$ cat config.mk
export PLATFORM = ihp-sg13g2
export DESIGN_NAME = serial_paralelo_rx
export DESIGN_NICKNAME = d
export VERILOG_FILES = /design/src/rtl/serial_paralelo_rx.sv
export SDC_FILE = /design/constraint.sdc
export NUM_CORES = 1
export LEC_CHECK = 0
export ABC_AREA = 0
export BUFFER_PORTS_ARGS = -buffer_cell sg13g2_buf_2
export CORE_MARGIN = 18
export CORE_UTILIZATION = 45
export DETAILED_ROUTE_END_ITERATION = 8
export PLACE_DENSITY_LB_ADDON = 0.25
export SYNTH_ARGS = -nofsm -noshare
export SYNTH_HDL_FRONTEND = slang
export SYNTH_SLANG_ARGS = --single-unit
$ cat constraint.sdc
create_clock -name clk_32f -period 2.3 [get_ports clk_32f]
set_input_delay 0 -clock clk_32f [delete_from_list [all_inputs] [get_ports clk_32f]]
set_output_delay 0 -clock clk_32f [all_outputs]
set_load 0.05 [all_outputs]
$ cat src/rtl/serial_paralelo_rx.sv
// serial_paralelo_rx
// Receive-side deserializer. Shifts the serial stream in MSB first on clk_32f,
// finds byte alignment from the 0xBC comma, locks after BC_LOCK aligned commas
// and then presents each aligned payload byte for one 8-cycle byte period.
// COMMA and IDLE characters are stripped: they drop valid_out while data_out
// keeps the last payload byte.
//
// Output semantics: there is no backpressure. data_out/valid_out change only
// on the edge that completes an aligned byte, and byte_strobe is high for the
// single cycle that follows that edge. A consumer samples data_out when
// byte_strobe is high and treats it as payload only if valid_out is high.
module serial_paralelo_rx #(
  parameter logic [7:0]  COMMA     = 8'hBC,
  parameter logic [7:0]  IDLE      = 8'h7C,
  parameter int unsigned BC_LOCK   = 4,
  parameter int unsigned LOSE_LOCK = 4
) (
  input  logic       clk_32f,
  input  logic       reset,
  input  logic       data_in,
  output logic [7:0] data_out,
  output logic       valid_out,
  output logic       byte_strobe,
  output logic       locked_out,
  output logic       active_out
);

  typedef enum logic [1:0] {
    SEARCH  = 2'd0,
    LOCKING = 2'd1,
    LOCKED  = 2'd2,
    ACTIVE  = 2'd3
  } state_t;

  localparam logic [3:0] BC_LOCK_C   = 4'(BC_LOCK);
  localparam logic [3:0] LOSE_LOCK_C = 4'(LOSE_LOCK);

  state_t     state_q, state_d;
  logic [7:0] sr_q, sr_d;
  logic [2:0] bit_cnt_q, bit_cnt_d;
  logic [3:0] cc_q, cc_d;
  logic [7:0] data_q, data_d;
  logic       valid_q, valid_d;
  logic       strobe_q, strobe_d;

  // Window including the bit being sampled this edge; every decision uses it
  // so the aligned byte is acted on at its own 8th bit edge.
  logic [7:0] nxt;
  logic [3:0] cc_inc;
  logic       boundary;

  // Next-state, alignment counting and output updates.
  always_comb begin
    nxt       = {sr_q[6:0], data_in};
    cc_inc    = (cc_q == 4'hF) ? cc_q : cc_q + 4'd1;
    boundary  = (bit_cnt_q == 3'd7) && (state_q != SEARCH);
    state_d   = state_q;
    sr_d      = nxt;
    bit_cnt_d = bit_cnt_q + 3'd1;
    cc_d      = cc_q;
    data_d    = data_q;
    valid_d   = valid_q;
    strobe_d  = boundary;

    case (state_q)
      SEARCH: begin
        // Free-running bit search: any comma window sets the byte phase.
        if (nxt == COMMA) begin
          state_d   = LOCKING;
          bit_cnt_d = 3'd0;
          cc_d      = 4'd1;
        end
      end
      LOCKING: begin
        if (boundary) begin
          if (nxt == COMMA) begin
            cc_d = cc_inc;
            if (cc_inc == BC_LOCK_C) begin
              state_d = LOCKED;
              cc_d    = 4'd0;
            end
          end else begin
            state_d = SEARCH;
            cc_d    = 4'd0;
          end
        end
      end
      LOCKED: begin
        if (boundary) begin
          if (nxt == IDLE) begin
            state_d = ACTIVE;
            valid_d = 1'b0;
          end else if (nxt != COMMA) begin
            state_d = ACTIVE;
            data_d  = nxt;
            valid_d = 1'b1;
          end
        end
      end
      ACTIVE: begin
        // Alignment is frozen here; a run of commas means the transmitter
        // went inactive, so fall back to LOCKED without realigning.
        if (boundary) begin
          if (nxt == COMMA) begin
            valid_d = 1'b0;
            cc_d    = cc_inc;
            if (cc_inc == LOSE_LOCK_C) begin
              state_d = LOCKED;
              cc_d    = 4'd0;
            end
          end else if (nxt == IDLE) begin
            valid_d = 1'b0;
            cc_d    = 4'd0;
          end else begin
            data_d  = nxt;
            valid_d = 1'b1;
            cc_d    = 4'd0;
          end
        end
      end
      default: begin
        state_d = SEARCH;
        cc_d    = 4'd0;
      end
    endcase
  end

  // State and datapath registers with synchronous active-high reset.
  always_ff @(posedge clk_32f) begin
    if (reset) begin
      state_q   <= SEARCH;
      sr_q      <= 8'd0;
      bit_cnt_q <= 3'd0;
      cc_q      <= 4'd0;
      data_q    <= 8'd0;
      valid_q   <= 1'b0;
      strobe_q  <= 1'b0;
    end else begin
      state_q   <= state_d;
      sr_q      <= sr_d;
      bit_cnt_q <= bit_cnt_d;
      cc_q      <= cc_d;
      data_q    <= data_d;
      valid_q   <= valid_d;
      strobe_q  <= strobe_d;
    end
  end

  assign data_out    = data_q;
  assign valid_out   = valid_q;
  assign byte_strobe = strobe_q;
  assign locked_out  = (state_q == LOCKED) || (state_q == ACTIVE);
  assign active_out  = (state_q == ACTIVE);

endmodule

==> flow_summary.yaml, run 1 <==
run_status:
  status: "completed"
critical_path:
  cpLargestDelayFamily: "simple AND/OR/NAND/NOR gates"
  worst-path-stages: 4
  cp_slowest_cell: "sg13g2_dfrbpq_1"
  timing.critical_path.fanout_max: 8
  timing_worst_setup_path_type: "flip-flop to flip-flop"
  crit_path_end_kind: "flip-flop"
  required_ps: 2380
  worstPathBufferInverterCount: 0
  startpoint: "bit_cnt_q[0]"
  timing.critical_path.arrival_ps: 1180
  startpoint_type: "flip-flop"
  crit_path_cell_trace: "nand3_1, nor2_2, nand2_2, mux2_1"
  crit-reg2reg-launch: "bit_cnt_q[0]"
  largest_stage_delay_on_the_critical_path_ps: 240
  worst-r2r-cell-count: 4
clock_tree:
  ctsResizeCount: 0
  clock_sinks: 26
  clock-root-buffer: "sg13g2_buf_4"
  count_of_buffers_added_by_post_cts_timing_repair_for_setup: 0
  tritoncts: "built"
  clock_transition_at_the_registers_of_the_reported_paths_ps: 50
  tritoncts.num_buffers: 5
  worstSkewPairLatency_ps: 190
  cts_max_path_buffers: 2
  cts-htree-levels: 2
  ctsHoldBuffers: 2
detailed_routing:
  detailroute.via_count: 911
  drt_pass1_iterations: 4
  drc: 0
  antenna_violating_nets_post_route: 0
  postRouteWirelength_mm: 3.24
  routed_via_density: 5.49
  drt_iter0_markers: 76
  avgRoutedWirePerCell_um: 19.5
job:
  timing.max_cap.violations: 0
logic_synthesis:
  synth.area.mux_share_pct: 6.56
  synth.yosys.seq_area_share_pct: 57.5
  post_syn_area_um2: 2210
  synth.distinct_cells: 24
  synth-seq-cells: 26
  synth_area_per_cell_um2: 18.6
  yosys.area_share.simple_pct: 25.0
  post_synth_inst_count: 119
  fraction_of_the_mapped_netlist_area_in_compound_gates_pct: 6.47
  ys_warn_count: 1
  synth-xor-area-share_pct: 1.97
  synth_comb_area_leader: "simple AND/OR/NAND/NOR gates"
sta:
  count_of_pins_over_their_slew_limit: 0
  final-setup-viol-count: 0
  max_slew.worst_pin.slew_ps: 281
  worst_clock_skew_ps: 3.49
  max_slew_margin_pct: 88.8
  drv_fanout: 0
  grt_setup_unrepaired: "no"
  fmax_mhz: 906
  totalNegativeSetupSlack_ps: 0
  post-route-period-util_pct: 48.0
  final.min_clock_period_ps: 1100
  final_hold_viol_count: 0
pwr:
  share_clk_of_total_power_pct: 21.5
  leakage_power_figure_uw: 0.139
  register_share_of_total_power_pct: 76.0
  cellPowerDensity_nw_per_um2: 311
  design_power_total_uw: 818
  power_report.internal_total_uw: 707
  switching_share_pct: 13.4
  netSwitchingPower_uw: 110
  power.share.combinational_pct: 2.5
  worst_ir_drop_vdd_v: 0.00239
final_layout:
  nets: 169
  insertedDiodeCount: 0
  n_fill_cell: 282
  syn_to_final_growth_pct: 18.8
  post_route_cells_drive_above_1_share_pct: 12.7
grt:
  globalRouteTotalUtil_pct: 4.54
  grt_antenna_before_repair: 0
  grt_max_degree: 9
  grt_pass1_wl_mm: 5.41
  grt_pass1_vias: 927
  grt-ovfl-total: 0
die:
  design.die.area_um2: 11300
  die_h_um: 106
  die_width_um: 106
  placeableCoreArea_um2: 4740
  std_cell_rows: 18
  floorplan.io_pins: 15
  start_util_pct: 46.7
  well_tap_count: 0
worst_hold_path:
  hold_removal_path_class: "flip-flop to flip-flop"
  hold-path-cell-count: 1
  holdCritStartpoint: "sr_q[4]"
placement:
  buffer_ports.inserted: 14
  routabilityCongestion: 0.459
  hpwl_mm: 2.47
==> sequential cells by signal (all words and copies together), names as in the netlist <==
register and flops:
sr_q 7, state_q 2, cc_q 4, byte_strobe 1, valid_out 1, bit_cnt_q 3, data_out 8
==> worst reg2reg max path, stage delays in order (launching register included) <==
cell and delay, ps:
sg13g2_dfrbpq_1 240, sg13g2_nand3_1 230, sg13g2_nor2_2 130, sg13g2_nand2_2 200, sg13g2_mux2_1 180
==> stage by stage <==
stage	util, %	cell area [µm²]	hold WS [ps]	cells	setup WS, ps
6_report	55.5	2630	286	166	1200
5_1_grt	55.5	2630	307	166	1090
4_1_cts	55.5	2630	290	166	1200
3_5_place_dp	53.1	2510	178	157	1220
3_3_place_gp	53.1	2510	172	157	1260
2_1_floorplan	-	2400	99.3	144	1340
==> kinds of logic (layout without fill, tap and decap cells) <==
| kind of cell | Yosys count | count (layout) |
|---|---|---|
| other | 1 | 26 |
| AO/OA/AOI/OAI | 14 | 14 |
| buffers and inverters | 7 | 29 |
| AND/OR/NAND/NOR | 60 | 60 |
| multiplexers | 8 | 8 |
| flip-flops | 26 | 26 |
| XOR/XNOR | 3 | 3 |
==> power groups by stage <==
stage | clock (µW) | combinational (µW) | sequential (µW)
3_5_place_dp | 0 | 18.1 | 629
4_1_cts | 183 | 20.2 | 621
2_1_floorplan | 0 | 14.1 | 628
3_3_place_gp | 0 | 17.8 | 629
6_report | 176 | 20.8 | 621
5_1_grt | 200 | 24.1 | 620
==> synthesized netlist by cell type <==
| library cell | n | share of area (%) |
|---|---|---|
| sg13g2_a21oi_1 | 6 | 2.5 |
| sg13g2_dfrbpq_1 | 26 | 58 |
| sg13g2_inv_1 | 3 | 0.74 |
| sg13g2_tiehi | 1 | 0.33 |
| sg13g2_nand3_1 | 3 | 1.2 |
| sg13g2_and4_1 | 2 | 1.3 |
| sg13g2_xor2_1 | 2 | 1.3 |
| sg13g2_xnor2_1 | 1 | 0.66 |
| sg13g2_nor2_1 | 7 | 2.3 |
| sg13g2_a22oi_1 | 1 | 0.49 |
| sg13g2_nand4_1 | 8 | 3.9 |
| sg13g2_nor3_1 | 4 | 1.6 |
| sg13g2_and3_1 | 2 | 1.1 |
| sg13g2_buf_1 | 3 | 0.98 |
| sg13g2_nor2b_1 | 18 | 7.4 |
| sg13g2_nor2_2 | 1 | 0.49 |
| sg13g2_a21o_1 | 4 | 2.3 |
| sg13g2_nand2b_1 | 2 | 0.82 |
| sg13g2_and2_1 | 4 | 1.6 |
| sg13g2_nand2_2 | 1 | 0.49 |
| sg13g2_mux2_1 | 8 | 6.6 |
| sg13g2_o21ai_1 | 3 | 1.2 |
| sg13g2_nand2_1 | 8 | 2.6 |
| sg13g2_buf_2 | 1 | 0.41 |
==> worst paths after layout <==
check | end | slack [ps]
worst max-delay path | data_out[6] | 1200
worst min-delay path | sr_q[5] | 290
worst max register to register | data_out[6] | 1200
worst min register to register | sr_q[5] | 290
==> per-layer routing <==
| layer | global-route usage, % | up-vias | wire length (µm) |
|---|---|---|---|
| Metal5 | 0 | - | 0 |
| Metal4 | 0 | 0 | 113 |
| Metal3 | 7.58 | 22 | 1460 |
| Metal2 | 11.0 | 391 | 1670 |
| Metal1 | - | 498 | - |
==> cells in the final DEF (no fill, tap or decap), types with 3 or more instances in the layout <==
cell | Yosys | routed
sg13g2_a21oi_1 | 6 | 6
sg13g2_o21ai_1 | 3 | 3
sg13g2_nand3_1 | 3 | 3
sg13g2_nor3_1 | 4 | 4
sg13g2_inv_1 | 3 | 5
sg13g2_tiehi | 1 | 26
sg13g2_nor2b_1 | 18 | 18
sg13g2_buf_2 | 1 | 14
sg13g2_nor2_1 | 7 | 7
sg13g2_a21o_1 | 4 | 4
sg13g2_nand4_1 | 8 | 8
sg13g2_buf_1 | 3 | 3
sg13g2_nand2_1 | 8 | 8
sg13g2_mux2_1 | 8 | 8
sg13g2_and2_1 | 4 | 4
sg13g2_buf_4 | 0 | 5
sg13g2_dfrbpq_1 | 26 | 26
==> area by class of cell <==
type / count / area [µm²] / area share [%]
repair buffers: 19 / 181 / 6.90
clock inverters: 2 / 10.9 / 0.414
tie cells: 26 / 189 / 7.18
clock buffers: 5 / 72.6 / 2.76
inverters: 3 / 16.3 / 0.621
flip-flops and latches: 26 / 1270 / 48.4
multi-input cells: 85 / 885 / 33.7
(Power assumes the default switching activity.)
==> inputs of run 2 (changes only) <==
- clock period: 2.3 -> 1 ns (I/O delays scaled with it)
==> run 2 against run 1 <==
Wire length is 5.0% higher. Design area is 4.2% higher. Power is 130% higher. Combinational power is 140% higher. Largest cell class unchanged. Sequential power is 130% higher. Cell count is 4.8% higher. Sequential cell count stayed put. First-iteration DRC count is 11% lower.
==> flow_summary.yaml, run 2 (synthesized netlist as in run 1, its figures left out) <==
run_status:
  status: "completed"
detailed_routing:
  postRouteWirelength_mm: 3.41
  detailroute.via_count: 936
  antenna_violating_nets_post_route: 0
  avgRoutedWirePerCell_um: 19.6
  routed_via_density: 5.38
  drt_pass1_iterations: 3
  drc: 0
  drt_iter0_markers: 68
grt:
  grt-ovfl-total: 0
  globalRouteTotalUtil_pct: 4.69
  grt_pass1_vias: 979
  grt_pass1_wl_mm: 5.71
  grt_max_degree: 9
  grt_antenna_before_repair: 0
critical_path:
  cp_slowest_cell: "sg13g2_dfrbpq_1"
  crit-reg2reg-launch: "sr_q[5]"
  timing.critical_path.fanout_max: 8
  timing.critical_path.arrival_ps: 1030
  regToRegEndpoint: "data_out[7]"
  cpLargestDelayFamily: "simple AND/OR/NAND/NOR gates"
  r2r_setup_slack_ps: 50
  startpoint: "sr_q[5]"
  crit_path_end_kind: "flip-flop"
  startpoint_type: "flip-flop"
  worst-path-stages: 5
  worst-r2r-cell-count: 5
  worstPathBufferInverterCount: 1
  endpoint: "data_out[7]"
  crit_path_cell_trace: "xor2_1, nand4_1, nand2_2, buf_8, mux2_1"
  timing_worst_setup_path_type: "flip-flop to flip-flop"
  required_ps: 1080
  largest_stage_delay_on_the_critical_path_ps: 210
clock_tree:
  cts-htree-levels: 2
  clock_transition_at_the_registers_of_the_reported_paths_ps: 50
  clock-root-buffer: "sg13g2_buf_4"
  tritoncts: "built"
  cts_max_path_buffers: 2
  worstSkewPairLatency_ps: 190
  tritoncts.num_buffers: 5
  clock_sinks: 26
pwr:
  power.share.combinational_pct: 2.6
  leakage_power_figure_uw: 0.137
  register_share_of_total_power_pct: 75.9
  share_clk_of_total_power_pct: 21.5
  power_report.internal_total_uw: 1630
  switching_share_pct: 13.4
  netSwitchingPower_uw: 252
  worst_ir_drop_vdd_v: 0.00569
  cellPowerDensity_nw_per_um2: 687
die:
  design.die.area_um2: 11300
  die_width_um: 106
  floorplan.io_pins: 15
  placeableCoreArea_um2: 4740
  std_cell_rows: 18
  well_tap_count: 0
  die_h_um: 106
  start_util_pct: 46.7
sta:
  max_slew.worst_pin.slew_ps: 207
  drv_fanout: 0
  worst_clock_skew_ps: 2.08
  final-setup-viol-count: 0
  final_hold_viol_count: 0
  grt_setup_unrepaired: "yes"
  max_slew_margin_pct: 91.7
  post-route-period-util_pct: 94.6
  count_of_pins_over_their_slew_limit: 0
  totalNegativeSetupSlack_ps: 0
  fmax_mhz: 1060
  final.min_clock_period_ps: 946
placement:
  post-place-cells: 161
  buffer_ports.inserted: 14
  routabilityCongestion: 0.460
  hpwl_mm: 2.61
final_layout:
  post_route_cells_drive_above_1_share_pct: 18.4
  n_fill_cell: 257
  insertedDiodeCount: 0
  syn_to_final_growth_pct: 23.8
  layout_common_cells: "sg13g2_tiehi, sg13g2_dfrbpq_1, sg13g2_nor2b_1"
  finalNonFillerCells: 174
  layout_commonest_cell: "sg13g2_tiehi"
  nets: 177
  largest_register_ffs: 8
worst_hold_path:
  hold_removal_path_class: "input port to flip-flop"
job:
  timing.max_cap.violations: 0
==> run 2: how the worst min path moves through the flow <==
| stage | start | endpoint | slack (ps) | cells past startpoint |
|---|---|---|---|---|
| after floorplan | data_in | sr_q[0] | 100 | 1 |
| after global placement | data_in | sr_q[0] | 170 | 2 |
| final | data_in | cc_q[0] | 200 | 5 |
| after CTS | data_in | cc_q[0] | 210 | 5 |
| after detailed placement | data_in | sr_q[0] | 180 | 2 |
| after global routing | data_in | cc_q[3] | 220 | 5 |
==> run 2: routing by layer <==
metal | global-route usage [%] | part of all wire, % | routed length [µm]
Metal2 | 11.6 | 55 | 1870
Metal5 | 0 | 0 | 0
Metal4 | 0.176 | 3.3 | 111
Metal3 | 7.52 | 42 | 1420
==> run 2: timing repair <==
| action | CTS | global route |
|---|---|---|
| pin swaps | 1 | 2 |
| endpoints found under the hold margin | 2 | 0 |
| resized for setup | 1 | 9 |
| hold buffers | 2 | 0 |
| setup buffers | 2 | 2 |
| endpoints found under the setup margin | 5 | 17 |
==> run 2: power groups by stage <==
stage	registers (µW)	clock network, µW	logic (µW)
after floorplan	1450	0	32.5
final	1430	404	49.3
after global routing	1430	444	57.3
after detailed placement	1450	0	42.6
after global placement	1450	0	41.8
after CTS	1430	419	47.3
==> run 2: layout make-up <==
class                           instances  area [µm²]  share of cell area, %
Inverter                                3        16.3                  0.596
Tie cell                               26         189                   6.89
Clock buffer                            5        72.6                   2.65
Clock inverter                          2        10.9                  0.397
Sequential cell                        26        1280                   46.6
Multi-Input combinational cell         85         900                   32.8
Timing Repair Buffer                   27         276                   10.1
==> run 2: worst reg2reg max path, stage delays in order, from the launching register on <==
cell and delay (ps):
sg13g2_dfrbpq_1 210, sg13g2_xor2_1 120, sg13g2_nand4_1 160, sg13g2_nand2_2 80, sg13g2_buf_8 100, sg13g2_mux2_1 160
==> run 2: metrics by stage <==
stage,hold WS (ps),worst slack [ps],area (µm²),total power [µW],utilization [%]
after floorplan,99.3,35.8,2400,1480,-
after global placement,172,12.9,2540,1490,53.7
after detailed placement,178,-54.5,2540,1490,53.7
after CTS,205,2.60,2680,1890,56.5
after global routing,224,-26.8,2740,1930,57.9
final,197,54.0,2740,1880,57.9
==> inputs of run 3 (changes only) <==
- PLACE_DENSITY: unset -> 0.68
- PLACE_DENSITY_LB_ADDON: 0.25 -> unset
==> run 3 against run 2 <==
Via count down 1.4%. Non-clock buffer count down 2. Core utilization down 0.69 points. Clock-buffer cell count unchanged. Sequential power about the same. Setup slack worse by 5.1 ps. Clock power about the same. Cell count down 1.1%.
==> flow_summary.yaml, run 3 (synthesized netlist as in run 1, its figures left out) <==
grt:
  globalRouteTotalUtil_pct: 4.58
  grt_pass1_wl_mm: 5.42
  grt-ovfl-total: 0
  grt_antenna_before_repair: 0
  grt_max_degree: 9
  grt_pass1_vias: 926
final_layout:
  largest_register_ffs: 8
  layout_commonest_cell: "sg13g2_tiehi"
  finish.utilization_pct: 57.2
  syn_to_final_growth_pct: 22.3
  post_route_cells_drive_above_1_share_pct: 17.4
  layout_common_cells: "sg13g2_tiehi, sg13g2_dfrbpq_1, sg13g2_nor2b_1"
  insertedDiodeCount: 0
  finalNonFillerCells: 172
  nets: 175
detailed_routing:
  postRouteWirelength_mm: 3.29
  avgRoutedWirePerCell_um: 19.1
  metal2_length_mm: 1.82
  route.metal4.wl_um: 19
  metal3_wirelength_mm: 1.45
  drt_iter0_markers: 56
  drt_pass1_iterations: 4
  antenna_violating_nets_post_route: 0
  drc: 0
  detailroute.via_count: 923
  routed_via_density: 5.37
critical_path:
  worst-r2r-cell-count: 4
  timing.critical_path.arrival_ps: 1020
  startpoint_type: "flip-flop"
  required_ps: 1070
  timing.critical_path.fanout_max: 8
  crit_path_end_kind: "flip-flop"
  timing_worst_setup_path_type: "flip-flop to flip-flop"
pwr:
  netSwitchingPower_uw: 255
  leakage_power_figure_uw: 0.134
  worst_ir_drop_vdd_v: 0.00675
  power.share.combinational_pct: 2.6
  power_report.internal_total_uw: 1630
  register_share_of_total_power_pct: 75.9
  switching_share_pct: 13.5
  cellPowerDensity_nw_per_um2: 697
  share_clk_of_total_power_pct: 21.5
job:
  timing.max_cap.violations: 0
clock_tree:
  clock-root-buffer: "sg13g2_buf_4"
  tritoncts.num_buffers: 5
  clock_sinks: 26
  tritoncts: "built"
  worstSkewPairLatency_ps: 190
  cts-htree-levels: 2
  cts_max_path_buffers: 2
  clock_transition_at_the_registers_of_the_reported_paths_ps: 50
sta:
  worst_clock_skew_ps: 2.32
  final.min_clock_period_ps: 951
  hold_worst_slack_ps: 167
  fmax_mhz: 1050
  setup_ws_ps: 48.9
  max_slew_margin_pct: 91.6
  count_of_pins_over_their_slew_limit: 0
  drv_fanout: 0
  final-setup-viol-count: 0
  max_slew.worst_pin.slew_ps: 209
  post-route-period-util_pct: 95.1
  totalNegativeSetupSlack_ps: 0
  final_hold_viol_count: 0
run_status:
  status: "completed"
die:
  floorplan.io_pins: 15
  std_cell_rows: 18
  die_h_um: 106
  well_tap_count: 0
  die_width_um: 106
  placeableCoreArea_um2: 4740
  design.die.area_um2: 11300
  start_util_pct: 46.7
worst_hold_path:
  hold_removal_path_class: "input port to flip-flop"
  hold-path-cell-count: 5
placement:
  buffer_ports.inserted: 14
  routabilityCongestion: 0.469
  post-place-cells: 161
  dp_slack_ps: 1.97
  hpwl_mm: 2.54
[run 3: worst max-delay path: stages (launching register included)]
cell,delay [ps]
sg13g2_dfrbpq_1,210
sg13g2_nor2b_1,130
sg13g2_and4_2,250
sg13g2_nand4_1,130
sg13g2_a21oi_1,110
[run 3: per-layer routing]
layer | share of wire, % | vias to the layer above | global-route usage [%]
Metal1 | - | 511 | -
Metal5 | 0 | - | 0
Metal2 | 55 | 406 | 12.2
Metal3 | 44 | 6 | 6.82
Metal4 | 0.58 | 0 | 0
[run 3: path summary, 6_finish.rpt]
path	startpoint	end	slack (ps)
hold / removal	data_in	cc_q[3]	170
setup / recovery	sr_q[6]	state_q[1]	50
setup reg to reg	sr_q[6]	state_q[1]	50
hold reg to reg	sr_q[1]	sr_q[2]	290
[run 3: per-stage QoR]
step | area [µm²] | power, µW
after floorplan | 2400 | 1480
after global placement | 2540 | 1490
after detailed placement | 2540 | 1490
after CTS | 2660 | 1890
after global routing | 2710 | 1940
final | 2710 | 1890
[run 3: power groups by stage]
stage                     Combinational (µW)  Clock [µW]  Sequential [µW]
final                                   49.4         406             1430
after global routing                    56.8         451             1430
after CTS                               46.9         416             1430
after detailed placement                42.1           0             1450
after global placement                  41.5           0             1450
after floorplan                         32.5           0             1450
[run 3: area by class of cell]
class | count | area, µm²
clock buffer | 5 | 72.6
sequential | 26 | 1280
tie | 26 | 189
timing repair buffer | 25 | 245
clock inverter | 2 | 10.9
fill | 273 | 2030
inverter | 3 | 16.3
multi-input combinational | 85 | 896
[run 3: repair_timing]
item	in CTS	in global routing
resized for setup	1	7
setup buffers	0	2
hold endpoints to repair	3	0
setup endpoints to repair	5	17
hold buffers	2	0
pin swaps	1	4
